$ cat src/rtl/cordic_pkg.sv
`default_nettype none
// ============================================================================
// Module : cordic_pkg
// Brief  : Shared widths, quadrant codes and atan table for rotation-mode CORDIC.
// Rev    : 1.0
// ============================================================================
package cordic_pkg;

  localparam int DEFAULT_ANGLE_WIDTH   = 16;
  localparam int DEFAULT_CORDIC_STAGES = 16;

  localparam logic [1:0] QUAD_1 = 2'b00;
  localparam logic [1:0] QUAD_2 = 2'b01;
  localparam logic [1:0] QUAD_3 = 2'b11;
  localparam logic [1:0] QUAD_4 = 2'b10;

  // atan(2^-i) in the angle format where 0x8000 weighs pi
  function automatic logic [15:0] atan_lut(input int idx);
    logic [15:0] val;
    case (idx)
      0:       val = 16'h2000;
      1:       val = 16'h12E4;
      2:       val = 16'h09FB;
      3:       val = 16'h0511;
      4:       val = 16'h028B;
      5:       val = 16'h0145;
      6:       val = 16'h00A2;
      7:       val = 16'h0051;
      8:       val = 16'h0028;
      9:       val = 16'h0014;
      10:      val = 16'h000A;
      11:      val = 16'h0005;
      12:      val = 16'h0002;
      13:      val = 16'h0001;
      default: val = 16'h0000;
    endcase
    return val;
  endfunction

endpackage
`default_nettype wire

$ cat src/rtl/angle_quad_reduce.sv
`default_nettype none
// ============================================================================
// Module : angle_quad_reduce
// Brief  : Folds a signed angle into a quadrant code and a [0, pi/2] residual.
// Rev    : 1.0
// ============================================================================
module angle_quad_reduce
  import cordic_pkg::*;
#(
  parameter int ANGLE_WIDTH = DEFAULT_ANGLE_WIDTH
) (
  input  logic [ANGLE_WIDTH-1:0] angle,
  output logic [1:0]             quad,
  output logic [ANGLE_WIDTH-1:0] residual
);

  logic [ANGLE_WIDTH-1:0] neg_angle;

  assign neg_angle = -angle;
  assign quad      = {angle[ANGLE_WIDTH-1], angle[ANGLE_WIDTH-1] ^ angle[ANGLE_WIDTH-2]};

  always_comb begin
    residual = angle;
    case (quad)
      QUAD_1:  residual = angle;
      QUAD_2:  residual = {1'b0, neg_angle[ANGLE_WIDTH-2:0]};
      QUAD_3:  residual = {1'b0, angle[ANGLE_WIDTH-2:0]};
      QUAD_4:  residual = neg_angle;
      default: residual = angle;
    endcase
  end

endmodule
`default_nettype wire

$ cat src/rtl/rot_dir_calc.sv
`default_nettype none
// ============================================================================
// Module : rot_dir_calc
// Brief  : Rotation-mode CORDIC direction generator (angle -> per-stage dirs + quadrant).
// Rev    : 1.0
// ============================================================================
module rot_dir_calc
  import cordic_pkg::*;
#(
  parameter int ANGLE_WIDTH   = DEFAULT_ANGLE_WIDTH,
  parameter int CORDIC_STAGES = DEFAULT_CORDIC_STAGES
) (
  input  logic                     clk,
  input  logic                     reset,
  input  logic [ANGLE_WIDTH-1:0]   angle_in,
  input  logic                     angle_vld_in,
  input  logic [CORDIC_STAGES-1:0] enable_in,
  output logic [CORDIC_STAGES-1:0] micro_rot_dir_out,
  output logic [1:0]               quad_out,
  output logic                     quad_vld_out,
  output logic [ANGLE_WIDTH-1:0]   residual_out,
  output logic                     overrun_err
);

  localparam logic [ANGLE_WIDTH-1:0] ATAN_LAST = atan_lut(CORDIC_STAGES - 1);

  logic [ANGLE_WIDTH-1:0] z         [CORDIC_STAGES];
  logic [1:0]             quad_r    [CORDIC_STAGES];
  logic [CORDIC_STAGES-1:0] stage_vld;

  logic [1:0]             load_quad;
  logic [ANGLE_WIDTH-1:0] load_res;
  logic                   fire_last;

  angle_quad_reduce #(
    .ANGLE_WIDTH(ANGLE_WIDTH)
  ) u_reduce (
    .angle    (angle_in),
    .quad     (load_quad),
    .residual (load_res)
  );

  // A load always wins over the drain of stage 0; overrun only when nothing drains it.
  always_ff @(posedge clk or posedge reset) begin
    if (reset) begin
      z[0]         <= '0;
      quad_r[0]    <= '0;
      stage_vld[0] <= 1'b0;
      overrun_err  <= 1'b0;
    end else if (angle_vld_in) begin
      z[0]         <= load_res;
      quad_r[0]    <= load_quad;
      stage_vld[0] <= 1'b1;
      if (stage_vld[0] && !enable_in[0]) overrun_err <= 1'b1;
    end else if (enable_in[0]) begin
      stage_vld[0] <= 1'b0;
    end
  end

  for (genvar i = 1; i < CORDIC_STAGES; i++) begin : g_stage
    localparam logic [ANGLE_WIDTH-1:0] ATAN = atan_lut(i - 1);

    always_ff @(posedge clk or posedge reset) begin
      if (reset) begin
        z[i]         <= '0;
        quad_r[i]    <= '0;
        stage_vld[i] <= 1'b0;
      end else if (enable_in[i-1]) begin
        z[i]         <= z[i-1][ANGLE_WIDTH-1] ? z[i-1] + ATAN : z[i-1] - ATAN;
        quad_r[i]    <= quad_r[i-1];
        stage_vld[i] <= stage_vld[i-1];
      end
    end
  end

  always_comb begin
    micro_rot_dir_out = '0;
    for (int i = 0; i < CORDIC_STAGES; i++) begin
      micro_rot_dir_out[i] = z[i][ANGLE_WIDTH-1];
    end
  end

  // Gating with stage_vld keeps empty (or reset-dropped) slots from producing a result.
  assign fire_last = enable_in[CORDIC_STAGES-1] & stage_vld[CORDIC_STAGES-1];

  always_ff @(posedge clk or posedge reset) begin
    if (reset) begin
      residual_out <= '0;
      quad_out     <= '0;
      quad_vld_out <= 1'b0;
    end else begin
      quad_vld_out <= fire_last;
      if (fire_last) begin
        residual_out <= z[CORDIC_STAGES-1][ANGLE_WIDTH-1] ? z[CORDIC_STAGES-1] + ATAN_LAST
                                                          : z[CORDIC_STAGES-1] - ATAN_LAST;
        quad_out     <= quad_r[CORDIC_STAGES-1];
      end
    end
  end

endmodule
`default_nettype wire
$ cat config.mk
export PLATFORM = ihp-sg13g2
export DESIGN_NAME = rot_dir_calc
export DESIGN_NICKNAME = d
export VERILOG_FILES = /design/src/rtl/cordic_pkg.sv /design/src/rtl/angle_quad_reduce.sv /design/src/rtl/rot_dir_calc.sv
export SDC_FILE = /design/constraint.sdc
export NUM_CORES = 1
export LEC_CHECK = 0
export BUFFER_PORTS_ARGS = -buffer_cell sg13g2_buf_2
export CORE_ASPECT_RATIO = 0.8
export CORE_MARGIN = 20
export CORE_UTILIZATION = 55
export DETAILED_ROUTE_END_ITERATION = 8
export PLACE_DENSITY = 0.74
export SYNTH_ARGS = -nofsm -noshare
export SYNTH_HDL_FRONTEND = slang
export SYNTH_SLANG_ARGS = --single-unit
$ cat constraint.sdc
create_clock -name clk -period 9.8 [get_ports clk]
set_input_delay 1.47 -clock clk [delete_from_list [all_inputs] [get_ports clk]]
set_output_delay 1.47 -clock clk [all_outputs]
set_load 0.05 [all_outputs]
# [After elaboration in Yosys (flattened, before gate mapping)]
# Cells that the tools add are included.
[word_totals] memories=0 rom_bits=0 reg_bits=324 ramBits=0 out_inout_bits=36 latchBits=0
[op_classes] addsub=29 n_reduce_logical=5 n_shift=0 bitwise_logic=2 n_eq_ne=3 n_mul=0 muxes=17 n_lt_le_gt_ge=0 div=0
[ops] cell="two-way mux 16 bit" n=14
[ops] cell="case mux 16 bit (4 select lines)" n=1
[ops] cell="adder 16 x 1 -> 16 bit (second input constant)" n=1
[ops] cell="adder 16 x 10 -> 16 bit (second input constant)" n=1
[ops] cell="adder 16 x 11 -> 16 bit (second input constant)" n=1
[ops] cell="adder 16 x 12 -> 16 bit (second input constant)" n=1
[ops] cell="adder 16 x 13 -> 16 bit (second input constant)" n=1
[ops] cell="adder 16 x 14 -> 16 bit (second input constant)" n=1
[ops] cell="adder 16 x 2 -> 16 bit (second input constant)" n=1
[ops] cell="adder 16 x 3 -> 16 bit (second input constant)" n=1
[ops] cell="adder 16 x 4 -> 16 bit (second input constant)" n=1
[ops] cell="adder 16 x 5 -> 16 bit (second input constant)" n=1
[ops] cell="adder 16 x 6 -> 16 bit (second input constant)" n=1
[ops] cell="adder 16 x 7 -> 16 bit (second input constant)" n=1
[ops] cell="adder 16 x 8 -> 16 bit (second input constant)" n=1
[ops] cell="adder 16 x 9 -> 16 bit (second input constant)" n=1
[ops] cell="negation 16 bit" n=1
[ops] cell="subtractor 16 x 1 -> 16 bit (second input constant)" n=1
[ops] cell="subtractor 16 x 10 -> 16 bit (second input constant)" n=1
[ops] cell="subtractor 16 x 11 -> 16 bit (second input constant)" n=1
[ops] cell="subtractor 16 x 12 -> 16 bit (second input constant)" n=1
[ops] cell="subtractor 16 x 13 -> 16 bit (second input constant)" n=1
[ops] cell="subtractor 16 x 14 -> 16 bit (second input constant)" n=1
[ops] cell="subtractor 16 x 2 -> 16 bit (second input constant)" n=1
[ops] cell="other kinds (17)" n=19

# [Logic depth before layout (Yosys ltp)]
# Gate-level depths: netlist of run 1.
[depth] word_depth=3 ltp_mapped=9

# [Modules after synthesis]
# From an unflattened synthesis of run 1, not the netlist that was laid out.
[hier_totals] cells_unflattened=2142 hier_area_um2=35200.9
[by_module_without_submodules] module="rot_dir_calc" cells_per_inst=2097 instances=1 area_each_um2=34723.7
[by_module_without_submodules] module="angle_quad_reduce" cells_per_inst=45 instances=1 area_each_um2=477.2

# [Least setup slack after synthesis of run 1]
# Ideal clock, no wire load.
[synth_path] path_kind="in2reg" startpoint="input port angle_in[0]" endpoint="register z[253] in the netlist's numbering" setup_slack_ps=7351 n_path_buf=2 stages=8 setup_ps=129 arrival_time_ps=2320 cell_sequence="or3_1 > buf_1 > or4_1 > buf_1 > or3_1 > nand2_1 > xor2_1 > a21oi_1"
[synth_between] elab_chain_cells=2
[synth_lines] item="from (decl)" line="rot_dir_calc.sv:15" rtl="input logic [ANGLE_WIDTH-1:0] angle_in,"
[synth_lines] item="negation 16 bit" line="angle_quad_reduce.sv:19" rtl="assign neg_angle = -angle;"
[synth_lines] item="case mux 16 bit (4 select lines)" line="angle_quad_reduce.sv:24" rtl="case (quad)"
[synth_lines] item="to (decl)" line="rot_dir_calc.sv:27" rtl="logic [ANGLE_WIDTH-1:0] z [CORDIC_STAGES];"
# Every way passes these cells.
# A chain may end at the register's enable or synchronous reset.

==> results.md, run 1 <==
- CTS H-tree lvls: 3
- Fin. Hold Viols: 0
- Critical Path Sink Type: async pin
- Die W: 331.8 um
- Reg clk slew, reported paths: 20 ps
- Critical Path Max Stage Delay: 260 ps
- Antenna viol nets, final: 0
- Power, Total: between 6 and 7 mW
- Tapcell Cnt: 0
- Routed Metal2 length: 31.59 mm
- Cells after DPL: around 2300
- Clk_skew: 7.579 ps
- Worst Path Arrival: 2880 ps
- Commonest cells in the netlist: 323 x dfrbpq_1, 236 x buf_1, 213 x mux2_1
- Vias in the first global route: roughly 16000
- Non-Filler Instances: approximately 2300
- Metal4 Wirelength: roughly 1.7 mm
- Slew headroom: 79.53%
- Routed WL per cell: 25.72 um
- Yosys Warn Count: 1
- Slowest CP cell: buf_1
- Initial antenna violation count: 0
- Critical Path Most Common Cell: buf_1
- Worst r2r src: micro_rot_dir_out[1]
- Top Layer Used: Metal5
- Post-DR vias/cell: around 6.6
- GP Congestion: 0.4901
- Synthesized area: 37470 um2
- CTS Sinks: 323
- Mean Syn Cell Area: around 16 um2
- Die Span Y: 273.5 um
- Post-synth top flop: dfrbpq_1
- Antenna Cells: 0
- Setup_tns: 0 ps
- Num CTS Buffers: 50
- R2R Setup Slk: 7940 ps
- Pwr/cell area: 157.0 nW/um2
- Detailed-route via count: approximately 16000
- Post-Synthesis Cells: 2355
- CTS max path bufs: 3
- FP Rows: 61
- Final HPWL DP: 45.28 mm
- Hold WC Path Type: reg -> reg
- LEAKAGE: between 2000 and 2500 nW
- Post-layout min period: 2795 ps
- Worst path required time: 9890 ps
- Peak Freq: roughly 360 MHz
- Synthesized flop and latch total: 323
- Syn-to-layout area delta: 4.619%
- Critical R2R Capture: z[218]
- VDD IR max: 3.250 mV
- DIE AREA: 90750 um2
- Crit path from: reset
- Pins Over Slew Limit: 0
- Post-route clock period utilization: 28.52%
- Hold-fix buffers, CTS: 0
- Count leader, synth: dfrbpq_1
- DRT iter0 DRCs: 737
- First-pass GRT wire length: 98.81 mm
- Area leader, netlist: dfrbpq_1
- Worst reg2reg path depth: 8
- I/O pin count: between 70 and 80
- Drt first pass iters: 5
- Fin util: 58.36%
- Final wirelength: 60.28 mm
- Largest net degree at the start of global routing: 9
- Top post-synthesis cells by area: dfrbpq_1 42%, mux2_1 10%, xnor2_1 6.3%, buf_1 4.6%, a21oi_1 4.2%
- Crit path cell chain: buf_2, inv_1, buf_1, buf_1, buf_1, buf_1, buf_1, buf_1
- Status: finished clean
- Port Buffers: 69
- Layout filler cell count: 3422
- Crit-path max FO: 8
- Initial core utilization: 55.78%
- MaxCap Viol Count: 0
- Hold WS: 287.5 ps
- Fin nets: ~2400
- Core area: 67180 um2
- Setup CP Type: in -> async
- Worst slew pin tran: 513.3 ps
- Number of remaining DRC errors: 0
- Setup Viol. Count Final: 0
- CP Launch Type: primary input
- Post-synth cell types: 37
- Max-fanout violation count: 0
- CP endpoint: z[221]
- Post-CTS Resized: 0
- Syn Nets: between 2000 and 2500
- RSZ-0062 raised after global routing: false
- TritonCTS clock tree: built
- Congestion Overflow GR: 0
- Clock root buffer: buf_16
- Setup bufs post-CTS: 0
- DR WL Metal3: between 20 and 30 mm
- Seq/Total Area, Yosys: between 40 and 50%
- Share of cells above drive strength 1: 6.186%
- Top cell type's share of synthesized area: a little over two fifths
- Latest clock arrival within the worst-skew pair: 270 ps
- Overall routing resource usage: 8.617%
sequential cells by signal (all words and copies together) (netlist names):
| name | cells |
|---|---|
| quad_out | 2 |
| z | 240 |
| quad_vld_out | 1 |
| residual_out | 16 |
| quad_r | 32 |
| stage_vld | 16 |
| micro_rot_dir_out | 15 |
| overrun_err | 1 |
logic make-up (layout without fill, tap and decap cells):
| logic type | Yosys count | after routing | share of synthesized area, % |
|---|---|---|---|
| DFF | 323 | 323 | 42.23 |
| other | 1 | 1 | 0.01937 |
| AOI/OAI and AO/OA | 390 | 390 | 10.17 |
| muxes | 214 | 214 | 10.37 |
| xor gates and xnor gates | 213 | 213 | 8.251 |
| and+or+nand+nor | 805 | 805 | 19.98 |
| buffers and inverters | 409 | 398 | 8.987 |
metal layers:
metal   vias to the layer above  GRT usage (%)
Metal5                        -              0
Metal2                     7073          21.77
Metal3                      336          13.60
Metal4                        5        0.02876
Metal1                     8172              -
where the power goes:
| part | internal (mW) | total, mW | switching [mW] |
|---|---|---|---|
| clock | 0.859 | 1.27 | 0.407 |
| combinational | 0.918 | 1.95 | 1.03 |
| sequential | 2.52 | 2.94 | 0.414 |
cells in the final DEF, fill, tap and decap left out, types with 2 or more instances in the layout:
cell / Yosys / routed
or2_1: 34 / 34
inv_2: 3 / 3
nand4_1: 53 / 53
and3_1: 27 / 27
nor3_2: 2 / 2
buf_2: 66 / 69
xor2_1: 51 / 51
a21o_1: 25 / 25
dfrbpq_1: 323 / 323
a21oi_1: 175 / 175
or4_1: 18 / 18
nor2_1: 178 / 178
nand2_1: 123 / 123
and4_1: 19 / 19
a221oi_1: 19 / 19
xnor2_1: 162 / 162
nor4_2: 8 / 8
nor3_1: 55 / 55
and2_1: 55 / 55
nor4_1: 33 / 33
nand2b_1: 47 / 47
buf_16: 4 / 58
nand3_1: 75 / 75
inv_1: 69 / 69
or3_1: 25 / 25
o21ai_1: 128 / 128
nor2b_1: 33 / 33
nand3b_1: 17 / 17
a22oi_1: 42 / 42
mux2_1: 213 / 213
nand2_2: 3 / 3
buf_1: 236 / 199
worst max-delay path: cells and delay by family:
| kind | cells | cell delay (ps) |
|---|---|---|
| buf+inv | 8 | 1410 |
per-stage QoR:
step	setup slack (ps)	instance area (um2)
floorplan	2679	37470
global placement	6746	36570
detailed placement	6704	36570
CTS	7007	39210
global route	6890	39210
finish	7005	39210
worst min path at each step:
| stage | startpoint | end | slack [ps] | cells past startpoint |
|---|---|---|---|---|
| after floorplan | z[224] | z[208] | 270 | 2 |
| after global placement | overrun_err | overrun_err | 270 | 2 |
| after detailed placement | z[252] | z[236] | 280 | 2 |
| after CTS | z[252] | z[236] | 290 | 2 |
| after global routing | z[252] | z[236] | 300 | 2 |
| final | z[252] | z[236] | 290 | 2 |
final cells by class:
| type | count | area (um2) | area share [%] |
|---|---|---|---|
| clock buffer | 58 | 2631 | 6.710 |
| tie | 1 | 7.258 | 0.01851 |
| inverter | 72 | 397.4 | 1.014 |
| sequential | 323 | 15820 | 40.36 |
| timing repair buffer | 268 | 2070 | 5.280 |
| multi-input combinational | 1622 | 18280 | 46.62 |
No activity file was read; power rests on OpenSTA's default activity.
==> run 2, diff against run 1 <==
- PLACE_DENSITY: 0.74 -> 0.77
- clock period: 9.8 -> 2.46 ns (I/O delays scaled with it)
==> run 2 against run 1 <==
Against the previous run:
- clock power rose to 4.0 times the previous value
- first-iteration DRC count rose by 24%
- total power grew to 4.0 times the previous value
- critical endpoint is now z[222]
- non-clock buffer count decreased by 1
- worst setup slack lost 6200 ps
- core utilization about the same
- global-route usage barely moved
- largest cell class unchanged
- critical path depth is 1 lower
- critical path type is now reg -> reg
- highest routed layer unchanged
==> results.md, run 2 (same netlist as run 1, synthesis figures left out) <==
- Vias in the first global route: 16050 (was 16010)
- Post-place instance area: 36600 um2 (was 36570 um2)
- Status: finished clean (unchanged)
- I/O pin count: 71 (unchanged)
- FP Rows: 61 (unchanged)
- Clk_skew: 9.573 ps (was 7.579 ps)
- Initial core utilization: 55.78% (unchanged)
- Share of cells above drive strength 1: 6.487% (was 6.186%)
- Tapcell Cnt: 0 (unchanged)
- Fin nets: 2372 (was 2373)
- Drt first pass iters: 5 (unchanged)
- Congestion Overflow GR: 0 (unchanged)
- Layout filler cell count: 3372 (was 3422)
- Number of remaining DRC errors: 0 (unchanged)
- Final worst slack: 827.7 ps (was 7005 ps)
- Routed WL per cell: 25.60 um (was 25.72 um)
- Die W: 331.8 um (unchanged)
- Post-layout min period: 1632 ps
- Worst path required time: 2620 ps (was 9890 ps)
- Setup Viol. Count Final: 0 (unchanged)
- Critical Path Sink Type: flop (was async pin)
- Dpl ws: 880.3 ps (was 6704 ps)
- Worst slew pin tran: 545.7 ps (was 513.3 ps)
- Crit path cell chain: buf_1, nor2b_1, a21o_1, a221oi_1, a21oi_1, nor4_1, or4_1 (was buf_2, inv_1, buf_1, buf_1, buf_1, buf_1, buf_1, buf_1)
- Slew headroom: 78.24% (was 79.53%)
- Final HPWL DP: 45.14 mm (was 45.28 mm)
- Setup CP Type: reg -> reg (was in -> async)
- Largest register FFs: 240 (unchanged)
- CTS max path bufs: 3 (unchanged)
- Detailed-route via count: 15920 (was 15590)
- Num CTS Buffers: 50 (unchanged)
- LEAKAGE: 2019 nW (was 2012 nW)
- CTS H-tree lvls: 3 (unchanged)
- MaxCap Viol Count: 0 (unchanged)
- Largest register by flop count: z (unchanged)
- Fin util: 58.39% (was 58.36%)
- Crit-path max FO: 8 (unchanged)
- Post-CTS Resized: 0 (unchanged)
- RSZ-0062 raised after global routing: false (unchanged)
- Largest net degree at the start of global routing: 9 (unchanged)
- Routed Metal2 length: 31.83 mm (was 31.59 mm)
- VDD IR max: 8.466 mV (was 3.250 mV)
- Antenna viol nets, final: 0 (unchanged)
- CTS Sinks: 323 (unchanged)
- Antenna Cells: 0 (unchanged)
- Worst Path Arrival: 1790 ps (was 2880 ps)
- Fin. Hold Viols: 0 (unchanged)
- Initial antenna violation count: 0 (unchanged)
- Setup_tns: 0 ps (unchanged)
- Post-route clock period utilization: 66.35%
- Port Buffers: 69 (unchanged)
- DIE AREA: 90750 um2 (unchanged)
- Final wirelength: 59.99 mm (was 60.28 mm)
- DR WL Metal3: 26.35 mm (was 27.00 mm)
- Die Span Y: 273.5 um (unchanged)
- Peak Freq: 612.6 MHz
- Pwr/cell area: 623.8 nW/um2 (was 157.0 nW/um2)
- Post-DR vias/cell: 6.795 (was 6.649)
- Overall routing resource usage: 8.594% (was 8.617%)
- Slowest CP cell: a221oi_1 (was buf_1)
- Max-fanout violation count: 0 (unchanged)
- Setup bufs post-CTS: 0 (unchanged)
- Hold WC Path Type: in -> reg (was reg -> reg)
- Core area: 67180 um2 (unchanged)
- Hold-fix buffers, CTS: 0 (unchanged)
- First-pass GRT wire length: 98.73 mm (was 98.81 mm)
- Reg clk slew, reported paths: 30 ps (was 20 ps)
- Post-route cell area: 39230 um2 (was 39210 um2)
- DRT iter0 DRCs: 916 (was 737)
- Pins Over Slew Limit: 0 (unchanged)
- Clock root buffer: buf_16 (unchanged)
- CP Launch Type: flop (was primary input)
- Most frequent cells in the layout: 323 x dfrbpq_1, 213 x mux2_1, 192 x buf_1 (was 323 x dfrbpq_1, 213 x mux2_1, 199 x buf_1)
- TritonCTS clock tree: built (unchanged)
- Metal4 Wirelength: 1.779 mm (was 1.657 mm)
- Critical Path Max Stage Delay: 470 ps (was 260 ps)
- Latest clock arrival within the worst-skew pair: 280 ps (was 270 ps)
- Hold WS: 267.8 ps (was 287.5 ps)
- Syn-to-layout area delta: 4.682% (was 4.619%)
- Largest regs: z: 240 flops, quad_r: 32 flops (unchanged)
- GP Congestion: 0.5012 (was 0.4901)
- Commonest non-fill, non-tap cell in the layout: dfrbpq_1 (unchanged)
==> run 2: final timing paths <==
check	start	endpoint	slack [ps]	cells after the start
setup / recovery	micro_rot_dir_out[1]	z[222]	830	7
min in group asynchronous	reset	z[158]	540	3
hold / removal	enable_in[2]	z[204]	270	2
hold reg to reg	overrun_err	overrun_err	280	2
max in group asynchronous	reset	z[72]	1320	6
setup reg to reg	micro_rot_dir_out[1]	z[222]	830	7
==> run 2: per-layer routing <==
layer	GRT usage (%)	part of all wire, %	vias up
Metal1	-	-	8182
Metal2	21.70	53	7335
Metal4	0.1150	3.0	7
Metal5	0	0.058	-
Metal3	13.52	44	396
==> run 2: per-stage QoR <==
stage / std cells / power [mW]
after floorplan: 2355 / 18.32
after global placement: 2285 / 19.12
after detailed placement: 2285 / 19.41
after CTS: 2343 / 24.52
after global routing: 2343 / 25.79
final: 2343 / 24.47
==> run 2: area by class of cell <==
cell class	count	area, um2	area share, %
multi-input combinational	1622	18280	46.59
sequential	323	15820	40.34
inverter	72	402.8	1.027
tie	1	7.258	0.01850
clock buffer	58	2631	6.706
timing repair buffer	267	2088	5.324
==> run 2: where the power goes <==
part | internal, mW | switching [mW] | total, mW
combinational | 3.65 | 4.08 | 7.73
clock | 3.42 | 1.61 | 5.03
sequential | 10.1 | 1.65 | 11.7
total | 17.1 | 7.34 | 24.5
==> run 2: worst max-delay path: cells and delay by family, from the launching register on <==
family / cells / cell delay [ps]
flops: 1 / 250
buf+inv: 1 / 150
simple gates: 3 / 360
compound gates: 3 / 760
==> run 3, diff against run 2 <==
- clock period: 2.46 -> 1.4 ns (I/O delays scaled with it)
==> run 3 against run 2 <==
Against the previous run:
- combinational power rose by 86%
- global-route usage rose by 0.26 points
- critical path depth rose by 1
- clock skew fell by 2.6 ps
- design area rose by 2.7%
- clock power rose by 77%
- maximum frequency rose by 18%
- final cell count rose by 4.4%
- sequential power rose by 75%
- non-clock buffer count rose by 103
- highest routed layer unchanged
==> results.md, run 3 (same netlist as run 1, synthesis figures left out) <==
- Pwr/cell area: 1088 nW/um2 (was 623.8 nW/um2)
- Metal4 Usage GRT: 0.06710% (was 0.1150%)
- Critical Path Sink Type: flop (unchanged)
- Crit path max-delay family: compound AO/OA/AOI/OAI gates (unchanged)
- CP Launch Type: flop (unchanged)
- Worst path bufs/invs: 2 (was 1)
- Routed WL per cell: 25.57 um (was 25.60 um)
- Initial core utilization: 55.78% (unchanged)
- MaxCap Viol Count: 0 (unchanged)
- Setup CP Type: reg -> reg (unchanged)
- Worst r2r src: z[195] (was micro_rot_dir_out[1])
- Port Buffers: 69 (unchanged)
- Post-place instance area: 37270 um2 (was 36600 um2)
- First-pass GRT wire length: 101.8 mm (was 98.73 mm)
- Tapcell Cnt: 0 (unchanged)
- TritonCTS clock tree: built (unchanged)
- Post-route clock period utilization: 98.47% (was 66.35%)
- Slew headroom: 89.59% (was 78.24%)
- Metal2 usage: 22.46% (was 21.70%)
- Largest net degree at the start of global routing: 9 (unchanged)
- Fin. Hold Viols: 0 (unchanged)
- Status: finished clean (unchanged)
- Antenna viol nets, final: 0 (unchanged)
- Core area: 67180 um2 (unchanged)
- Antenna Cells: 0 (unchanged)
- CTS Sinks: 323 (unchanged)
- DRT iter0 DRCs: 901 (was 916)
- Busiest grt layer: Metal2 (unchanged)
- Largest register FFs: 240 (unchanged)
- CTS max path bufs: 3 (unchanged)
- Hold WC Path Type: in -> reg (unchanged)
- Most frequent cells in the layout: 310 x dfrbpq_1, 248 x buf_1, 213 x mux2_1 (was 323 x dfrbpq_1, 213 x mux2_1, 192 x buf_1)
- Final HPWL DP: 46.84 mm (was 45.14 mm)
- Vias in the first global route: 16250 (was 16050)
- Clock root buffer: buf_16 (unchanged)
- Post-route cell area: 40310 um2 (was 39230 um2)
- Clk_skew: 7.017 ps (was 9.573 ps)
- Fin nets: 2475 (was 2372)
- Critical Path Most Common Cell: buf_2
- Hold WS: 101.4 ps (was 267.8 ps)
- Crit path cell chain: nand4_1, buf_2, a21oi_2, o21ai_1, a221oi_1, buf_2, a21oi_1, or3_1 (was buf_1, nor2b_1, a21o_1, a221oi_1, a21oi_1, nor4_1, or4_1)
- Syn-to-layout area delta: 7.558% (was 4.682%)
- Largest regs: z: 240 flops, quad_r: 32 flops (unchanged)
- WP depth: 8 (was 7)
- Die W: 331.8 um (unchanged)
- Reg clk slew, reported paths: 30 ps (about the same)
- Detailed-route via count: 16220 (was 15920)
- DIE AREA: 90750 um2 (unchanged)
- Post-DR vias/cell: 6.630 (was 6.795)
- Die Span Y: 273.5 um (unchanged)
- Num CTS Buffers: 50 (unchanged)
- Worst reg2reg path depth: 8 (was 7)
- Post-layout min period: 1379 ps (was 1632 ps)
- Worst Path Arrival: 1530 ps (was 1790 ps)
- Setup Viol. Count Final: 0 (unchanged)
- Worst path required time: 1550 ps (was 2620 ps)
- Worst Hold Depth: 2 (unchanged)
- R2R Setup Slk: 20 ps (was 830 ps)
- Number of remaining DRC errors: 0 (unchanged)
- Critical Path Max Stage Delay: 220 ps (was 470 ps)
- GP Congestion: 0.4975 (was 0.5012)
- Slowest CP cell: dfrbpq_1 (was a221oi_1)
- FP Rows: 61 (unchanged)
- Pins Over Slew Limit: 0 (unchanged)
- Fin util: 60.00% (was 58.39%)
- Metal3 Resource Use GR: 13.88% (was 13.52%)
- Commonest non-fill, non-tap cell in the layout: dfrbpq_1 (unchanged)
- Initial antenna violation count: 0 (unchanged)
- I/O pin count: 71 (unchanged)
- Worst slew pin tran: 261.1 ps (was 545.7 ps)
- LEAKAGE: 1962 nW (was 2019 nW)
- VDD IR max: 18.04 mV (was 8.466 mV)
- Hold path startpoint: enable_in[2] (unchanged)
- Max-fanout violation count: 0 (unchanged)
- CTS H-tree lvls: 3 (unchanged)
- Largest register by flop count: z (unchanged)
- Drt first pass iters: 6 (was 5)
- Peak Freq: 725.4 MHz (was 612.6 MHz)
- Share of cells above drive strength 1: 9.321% (was 6.487%)
- Overall routing resource usage: 8.853% (was 8.594%)
- Worst hold endpoint: z[204] (unchanged)
- Critical R2R Capture: micro_rot_dir_out[4] (was z[222])
- Congestion Overflow GR: 0 (unchanged)
- Crit-path max FO: 4 (was 8)
- Final wirelength: 62.55 mm (was 59.99 mm)
- Hold-fix buffers, CTS: 0 (unchanged)
- Latest clock arrival within the worst-skew pair: 270 ps (was 280 ps)
==> run 3: changes by cell type in the layout (fill, tap and decap cells not counted), moves of 5 or more <==
cell      before  now
dfrbpq_2       0   13
buf_8          1    6
buf_1        192  248
buf_4          0    5
buf_2         74  111
nor4_1        33   27
nor4_2         8   14
dfrbpq_1     323  310
==> run 3: stage by stage <==
step           setup slack [ps]  TNS (ps)  power, mW  instances
3_3_place_gp              52.38         0      33.95       2360
5_1_grt                  -25.22    -67.03      46.11       2446
6_report                  21.45         0      43.86       2446
2_1_floorplan             142.3         0      32.15       2355
4_1_cts                   13.81         0      43.57       2421
3_5_place_dp             -14.72    -14.72      34.49       2361
==> run 3: where the power goes <==
group          internal, mW  switching, mW
registers              17.7           2.83
logic                  6.85           7.59
clock network          6.01           2.87
total                  30.6           13.3
==> run 3: final cells by class <==
| type | count | area (um2) |
|---|---|---|
| inverters | 72 | 410.1 |
| fillers | 3344 | 26870 |
| repair buffers | 370 | 3021 |
| multi-input cells | 1622 | 18390 |
| clock buffers | 58 | 2631 |
| tie cells | 1 | 7.258 |
| flip-flops and latches | 323 | 15850 |
==> run 3: worst max path at each step <==
stage,from,to,slack [ps]
after floorplan,micro_rot_dir_out[2],z[206],140
after global placement,z[52],z[41],50
after detailed placement,z[192],micro_rot_dir_out[4],-10
after CTS,micro_rot_dir_out[8],micro_rot_dir_out[8],10
after global routing,z[195],micro_rot_dir_out[4],-30
final,z[195],micro_rot_dir_out[4],20
==> run 3: layer usage <==
metal / part of all wire [%] / routed length (um) / vias to the layer above
Metal5: 0.048 / 30 / -
Metal4: 2.8 / 1757 / 6
Metal3: 44 / 27580 / 389
Metal2: 53 / 33180 / 7444
Metal1: - / - / 8378
==> run 3: timing repair <==
| item | 4_1_cts | 5_1_grt |
|---|---|---|
| pin swaps | 2 | 19 |
| gates resized for setup | 6 | 39 |
| endpoints found under the setup margin | 5 | 57 |
| setup buffers | 2 | 25 |
| endpoints found under the hold margin | 0 | 0 |
==> run 3: worst reg2reg max path, delay by kind of cell, from the launching register on <==
kind | cells | stage delay [ps]
buffers and inverters | 2 | 270
AND/OR/NAND/NOR | 2 | 300
flip-flops | 1 | 220
AO/OA/AOI/OAI | 4 | 480
